===== src/rtl/vedic_mult_seq.sv =====
// vedic_mult_seq
// Sequential Urdhva-Tiryagbhyam multiplier. A single H x H (H = WIDTH/2)
// vertical-and-crosswise core is reused over four cycles to build the
// 2*WIDTH-bit product of two WIDTH-bit operands. Unsigned or two's-complement
// operation is chosen per transaction with sgn.
//
// Ports
//   clk        clock, rising edge
//   rst        asynchronous active-high reset
//   ai, bi     WIDTH-bit operands, captured on accept
//   sgn        1 = signed operands/result, captured on accept
//   in_valid   operand request
//   in_ready   high in IDLE only
//   sout       registered 2*WIDTH-bit product, stable while out_valid
//   out_valid  sout holds a result
//   out_ready  consumer takes the result
//   busy       high in any state other than IDLE
module vedic_mult_seq #(
    parameter int WIDTH = 64
) (
    input  logic               clk,
    input  logic               rst,
    input  logic [WIDTH-1:0]   ai,
    input  logic [WIDTH-1:0]   bi,
    input  logic               sgn,
    input  logic               in_valid,
    output logic               in_ready,
    output logic [2*WIDTH-1:0] sout,
    output logic               out_valid,
    input  logic               out_ready,
    output logic               busy
);

    localparam int H  = WIDTH / 2;
    localparam int W2 = 2 * WIDTH;
    localparam int CW = $clog2(H + 1);   // width of one column's bit count

    typedef enum logic [2:0] {IDLE, PP0, PP1, PP2, PP3, DONE} state_t;

    state_t           state;
    logic [WIDTH-1:0] a_mag;
    logic [WIDTH-1:0] b_mag;
    logic             neg;
    logic [W2-1:0]    acc;

    logic [H-1:0]     core_x;
    logic [H-1:0]     core_y;
    logic [WIDTH-1:0] core_p;
    logic [W2-1:0]    term;
    logic [W2-1:0]    acc_sum;
    logic [CW-1:0]    col_sum [2*H-1];

    // Magnitude of a possibly signed operand. -(-2^(W-1)) wraps back to
    // 2^(W-1), which is exactly the right unsigned magnitude.
    function automatic logic [WIDTH-1:0] magnitude(input logic [WIDTH-1:0] v,
                                                   input logic s);
        return (s && v[WIDTH-1]) ? (~v + WIDTH'(1)) : v;
    endfunction

    // Crosswise sum for column k: number of set bit-products x[i]&y[k-i].
    function automatic logic [CW-1:0] column_count(input logic [H-1:0] x,
                                                   input logic [H-1:0] y,
                                                   input int k);
        logic [CW-1:0] s;
        s = '0;
        for (int i = 0; i < H; i++) begin
            if ((k - i) >= 0 && (k - i) < H) begin
                s = s + CW'(x[i] & y[k - i]);
            end
        end
        return s;
    endfunction

    // Operand halves and weight of the partial product for each step.
    always_comb begin
        core_x = a_mag[H-1:0];
        core_y = b_mag[H-1:0];
        case (state)
            PP1: begin
                core_x = a_mag[WIDTH-1:H];
                core_y = b_mag[H-1:0];
            end
            PP2: begin
                core_x = a_mag[H-1:0];
                core_y = b_mag[WIDTH-1:H];
            end
            PP3: begin
                core_x = a_mag[WIDTH-1:H];
                core_y = b_mag[WIDTH-1:H];
            end
            default: ;
        endcase
    end

    // Vertical-and-crosswise core: one column count per output weight.
    generate
        for (genvar gi = 0; gi < 2 * H - 1; gi++) begin : g_col
            assign col_sum[gi] = column_count(core_x, core_y, gi);
        end
    endgenerate

    // Column counts overlap into higher weights; summing them resolves the
    // carries. The true product fits in WIDTH bits, so truncation is exact.
    always_comb begin
        core_p = '0;
        for (int k = 0; k < 2 * H - 1; k++) begin
            core_p = core_p + (WIDTH'(col_sum[k]) << k);
        end
    end

    always_comb begin
        term = W2'(core_p);
        case (state)
            PP1, PP2: term = W2'(core_p) << H;
            PP3:      term = W2'(core_p) << WIDTH;
            default:  ;
        endcase
        acc_sum = acc + term;
    end

    always_ff @(posedge clk or posedge rst) begin
        if (rst) begin
            state     <= IDLE;
            a_mag     <= '0;
            b_mag     <= '0;
            neg       <= 1'b0;
            acc       <= '0;
            sout      <= '0;
            out_valid <= 1'b0;
        end else begin
            case (state)
                IDLE: begin
                    if (in_valid) begin
                        a_mag <= magnitude(ai, sgn);
                        b_mag <= magnitude(bi, sgn);
                        neg   <= sgn & (ai[WIDTH-1] ^ bi[WIDTH-1]);
                        acc   <= '0;
                        state <= PP0;
                    end
                end
                PP0: begin
                    acc   <= acc_sum;
                    state <= PP1;
                end
                PP1: begin
                    acc   <= acc_sum;
                    state <= PP2;
                end
                PP2: begin
                    acc   <= acc_sum;
                    state <= PP3;
                end
                PP3: begin
                    sout      <= neg ? (~acc_sum + W2'(1)) : acc_sum;
                    out_valid <= 1'b1;
                    state     <= DONE;
                end
                DONE: begin
                    if (out_ready) begin
                        out_valid <= 1'b0;
                        state     <= IDLE;
                    end
                end
                default: state <= IDLE;
            endcase
        end
    end

    // Decoded from state only: no path from in_valid or out_ready.
    assign in_ready = (state == IDLE);
    assign busy     = (state != IDLE);

endmodule


===== config.mk =====
export PLATFORM = ihp-sg13g2
export DESIGN_NAME = vedic_mult_seq
export DESIGN_NICKNAME = d
export VERILOG_FILES = /design/src/rtl/vedic_mult_seq.sv
export SDC_FILE = /design/constraint.sdc
export NUM_CORES = 2
export LEC_CHECK = 0
export ABC_AREA = 1
export BUFFER_PORTS_ARGS = -buffer_cell sg13g2_buf_2
export CORE_ASPECT_RATIO = 0.6
export CORE_UTILIZATION = 42
export CTS_CLUSTER_SIZE = 6
export DETAILED_ROUTE_END_ITERATION = 10
export PLACE_DENSITY = 0.68
export SYNTH_ARGS = -nofsm -noshare
export SYNTH_HDL_FRONTEND = slang
export SYNTH_SLANG_ARGS = --single-unit
export TNS_END_PERCENT = 20

===== constraint.sdc =====
create_clock -name clk -period 11.7 [get_ports clk]
set_input_delay 1.17 -clock clk [delete_from_list [all_inputs] [get_ports clk]]
set_output_delay 1.17 -clock clk [all_outputs]
set_load 0.02 [all_outputs]

After elaboration in Yosys (flattened, before gate mapping)
Index checks and enable logic that the tools add are counted.

Add/subtract/negate cells: 1027. Equal/unequal tests: 7. Mux-type cells: 13. Bitwise operators: 1029. Reductions and logical operators: 14.

Operators by type and width (number): 6-bit by 1-bit adder with 6-bit output (676); 1-bit bitwise AND (1025); 128-bit one-hot mux with 2 select lines (2); 64-bit by 63-bit adder with 64-bit output (5); 5-bit by 1-bit adder with 6-bit output (53); 4-bit by 1-bit adder with 5-bit output (55); 128-bit 2-to-1 mux (2); 3-bit by 1-bit adder with 4-bit output (57); 2-bit by 1-bit adder with 3-bit output (59); 128-bit by 1-bit adder with 128-bit output, second input constant (1); 128-bit adder (1); 64-bit by 1-bit adder with 64-bit output, second input constant (2); 64-bit 2-to-1 mux (2); 128-bit inverter (1); 64-bit inverter (2); 1-bit by 1-bit adder with 2-bit output (61); 63-bit by 63-bit adder with 64-bit output (1); 32-bit 2-to-1 mux (2); 62-bit by 62-bit adder with 63-bit output (1); 61-bit by 61-bit adder with 62-bit output (1); 60-bit by 60-bit adder with 61-bit output (1); 59-bit by 59-bit adder with 60-bit output (1); 58-bit by 58-bit adder with 59-bit output (1); 57-bit by 57-bit adder with 58-bit output (1); other kinds (66) (77).

Register bits after elaboration: 389. Input bits: 133. Output and inout bits: 131. Word-level logic and storage cells: 2097.

Depth between registers and ports, before layout
Word-level depth: 72. Mapped depth: 150.

Least setup slack after synthesis
OpenSTA, ideal clock, no wires.

Path kind: register to register. Start: register state[2]. End: register sout[122]. Library setup time: 121 ps. Arrival: 10070 ps. Path slack: 1509 ps. Cell stages (with the launch flop): 120. Path buffers: 20. Path through: dfrbpq_1 buf_16 inv_2 nand3_1 buf_8 nand2_2 buf_8 buf_16 buf_16 buf_16 buf_16 buf_16 buf_8 nand2b_1 o21ai_1 buf_4 nor2_1 xnor2_1 (+84 left out) buf_4 nor3_2 nand3_1 buf_4 nor2b_2 buf_8 nand2_2 nor2b_2 nand2_1 nor2_2 nand3_1 nor2b_2 nand2_2 a21oi_2 buf_8 nand2_2 xnor2_1 a21oi_2.

Cells in the longest elaborated chain, start to end: 72.

Ends and longest elaborated chain: from (decl) (line 40) `state_t state;`; from (signal assigned) (line 123) `state <= IDLE;`; from (signal assigned) (line 138) `state <= PP0;`; from (signal assigned) (line 143) `state <= PP1;`; 3-bit equality test or 3-bit by 2-bit equality test with 1-bit output (tied branches) (line 78, 113, 131); 2-bit OR reduction (no source line); 32-bit 2-to-1 mux (line 78) `case (state)`; 1-bit bitwise AND (line 68) `s = s + CW'(x[i] & y[k - i]);`; 1-bit by 1-bit adder with 2-bit output (line 68); 1-bit by 3-bit adder with 4-bit output or 2-bit by 1-bit adder with 3-bit output (tied branches) (line 107, 68); 4-bit by 5-bit adder with 6-bit output or 3-bit by 1-bit adder with 4-bit output (tied branches) (line 107, 68); 6-bit by 7-bit adder with 8-bit output or 4-bit by 1-bit adder with 5-bit output (tied branches) (line 107, 68); (+52 left out); 62-bit by 62-bit adder with 63-bit output (line 107) `core_p = core_p + (WIDTH'(col_sum[k]) << k);`; 63-bit by 63-bit adder with 64-bit output (line 107); 64-bit by 63-bit adder with 64-bit output (5 in series) (line 107); 128-bit one-hot mux with 2 select lines (line 113) `case (state)`; 128-bit adder (line 118) `acc_sum = acc + term;`; 128-bit inverter (line 154) `sout <= neg ? (~acc_sum + W2'(1)) : acc_sum;`; 128-bit by 1-bit adder with 128-bit output (line 154); 128-bit 2-to-1 mux (line 154); to (signal assigned) (line 154); to (decl) (line 28) `output logic [2*WIDTH-1:0] sout,`.

Several ways; a longest one is shown, not always the timed one. A chain may end at the register's enable or synchronous reset.

Worst setup path in the final report
Start: register state[0]. End: register sout[62].

The elaborated chain is that of the path after synthesis.

==> reports/results.ini <==
[global_routing]
track_usage=0.129
grt_pass1_wl_um=493000
grt_pass1_vias=69100
grt_start_max_net_pins=17
grt.overflow.total=0
antenna_found_initial=3

[flow_run]
max_cap_viol_count=0

[route]
vias=72800
wl_um=345000
wl_per_cell_um=28.7
postRouteAntennaNets=0
drc=0
viasPerCell=6.05
drtIter0Drc=4955
first_pass_iters=5

[worst_setup_path]
critPathCaptureType=flip-flop
crit_slowest_cell=dfrbpq_2
startpoint_type=flip-flop
slowest_delay_ns=0.22
crit_type=flip-flop to flip-flop
cpMostUsedCell=buf_1
crit_arrival_ns=12.08
cp.required_ns=11.92
worst-path-max-fanout=8

[placed_design]
place_inst=11400
hpwl_um=288000
gp_congestion=0.613
io_buffer_count=263

[floorplanning]
initial_core_util=0.424
die_x_um=722
coreArea_um2=280000
num_tap_cells=0
io_pins=264
dieArea_um2=323000
rows=108
die_y_um=447

[clocking]
hold_buffers=0
cts_tree=done
clockBufferDepth=3
clock-root-buffer=buf_16
numCtsBuffers=82
clk_pin_slew_worst_paths_ns=0.03
cts.sinks=389
htreeDepth=4
insertion_delay_ns=0.37

[yosys]
synth_compound_area_frac=0.131
yosysTopAreaCellShare=0.165
netlist_instances=10800
syn_area_um2=119000
synthesis.nets=10900
synthDistinctLibCells=37
synth_area_per_cell_um2=11.0
synth_area_leaders=xnor2_1 (17%), dfrbpq_1 (16%), nor2_1 (11%)
yosysTopAreaCell=xnor2_1
ys_seq_area_frac=0.160
yosysWarnings=1
synth.area.mux_share=0
synthSimpleGateAreaFrac=0.347
synth_comb_area_leader=simple AND/OR/NAND/NOR gates
ys_ff_latch=389
ys.flop_type=dfrbpq_1
synth_xor_area_frac=0.272

[layout]
num-nets-final=12100
diodes=0
area_growth_pct=11.4
mostFrequentLayoutCells=nor2_1 (1809), nand2_1 (1422), xnor2_1 (1354), buf_1 (1220), a21oi_1 (941)
post_layout_nonfiller_instances=12000
final_common_cell=nor2_1
drive_gt1_frac=0.0908

[hold_path]
worstHoldPathType=flip-flop to flip-flop

[timing]
setup_slack_ns=-0.158
skew_ns=0.0298
post-route-min-period_ns=11.86
setup-violations-final=2
slew_violations=0
rsz0062_at_grt=yes
tightest_slew_ns=0.575
fmax_mhz=84.3
relSlewSlack=0.771
hold_viol_final=0
timing.hold.ws_ns=0.290
min_period_over_period=1.01
drv_fanout=1

[run_status]
status=finished, violations left
violations=fanout limit, setup timing

[metrics by stage]
step	TNS, ns	util	worst slack, ns	cell area (µm²)
6_report	-0.299	0.473	-0.158	132000
3_3_place_gp	0	0.437	0.127	122000
2_1_floorplan	0	-	1.51	119000
3_5_place_dp	-0.508	0.437	-0.0899	122000
4_1_cts	0	0.453	0.00307	127000
5_1_grt	-29.41	0.473	-1.02	132000
[state kept, by name (all words and copies together) (netlist names)]
signal	flops
state	3
sout	128
b_mag	64
neg	1
a_mag	64
out_valid	1
acc	128
[Yosys cell counts (22+ instances only)]
master,number
xnor2_1,1354
nand2b_1,285
nor2_1,1866
xor2_1,871
a22oi_1,122
nor2b_2,24
and2_1,176
buf_2,94
inv_1,802
nand3b_1,34
buf_1,377
o21ai_1,399
a21oi_1,967
nand2b_2,22
nand2_1,1490
dfrbpq_1,389
a21o_1,116
nand2_2,168
buf_8,43
or2_1,41
buf_4,48
nor3_1,64
nor2_2,40
nor2b_1,490
nand3_1,402
[logic make-up after synthesis]
family,after synthesis
and+or+nand+nor,5132
xor gates and xnor gates,2225
AOI/OAI and AO/OA,1628
buffers and inverters,1406
DFF,389
[layer usage]
metal,global-route usage,routed length [µm],vias up
Metal1,-,-,36400
Metal4,0.00519,19500,377
Metal2,0.252,143000,32800
Metal5,0.00835,8850,-
Metal3,0.250,174000,3144
[area by class of cell]
type | count | area [µm²]
Clock buffer | 97 | 4400
Clock inverter | 1 | 5.44
Fill cell | 17500 | 148000
Inverter | 821 | 4580
Multi-Input combinational cell | 8985 | 89800
Sequential cell | 389 | 19100
Timing Repair Buffer | 1730 | 14700
[repair_timing]
| action | in CTS | in global routing |
|---|---|---|
| setup buffers | 12 | 503 |
| pin swaps | 10 | 421 |
| setup endpoints to repair | 21 | 95 |
| resized for setup | 9 | 355 |
[final timing paths]
kind                            startpoint   endpoint  slack, ns  cells past startpoint
worst max-delay path              state[0]   sout[62]      -0.16                    123
worst min-delay path              sout[87]   sout[87]       0.29                      2
worst max register to register    state[0]   sout[62]      -0.16                    123
worst min register to register    sout[87]   sout[87]       0.29                      2
max in group asynchronous              rst  sout[121]       8.25                     10
min in group asynchronous              rst   a_mag[4]       1.21                      2
[critical path, delay by kind of cell, from the launching register on]
kind | cells | cell delay (ns)
simple gates | 53 | 4.18
flops | 1 | 0.22
compound gates | 5 | 0.48
buf+inv | 43 | 3.23
xor+xnor | 22 | 3.60
Power is left out: the tool's default activity adds up to more than one toggle a clock period on the data nets, which glitch-free logic cannot reach.
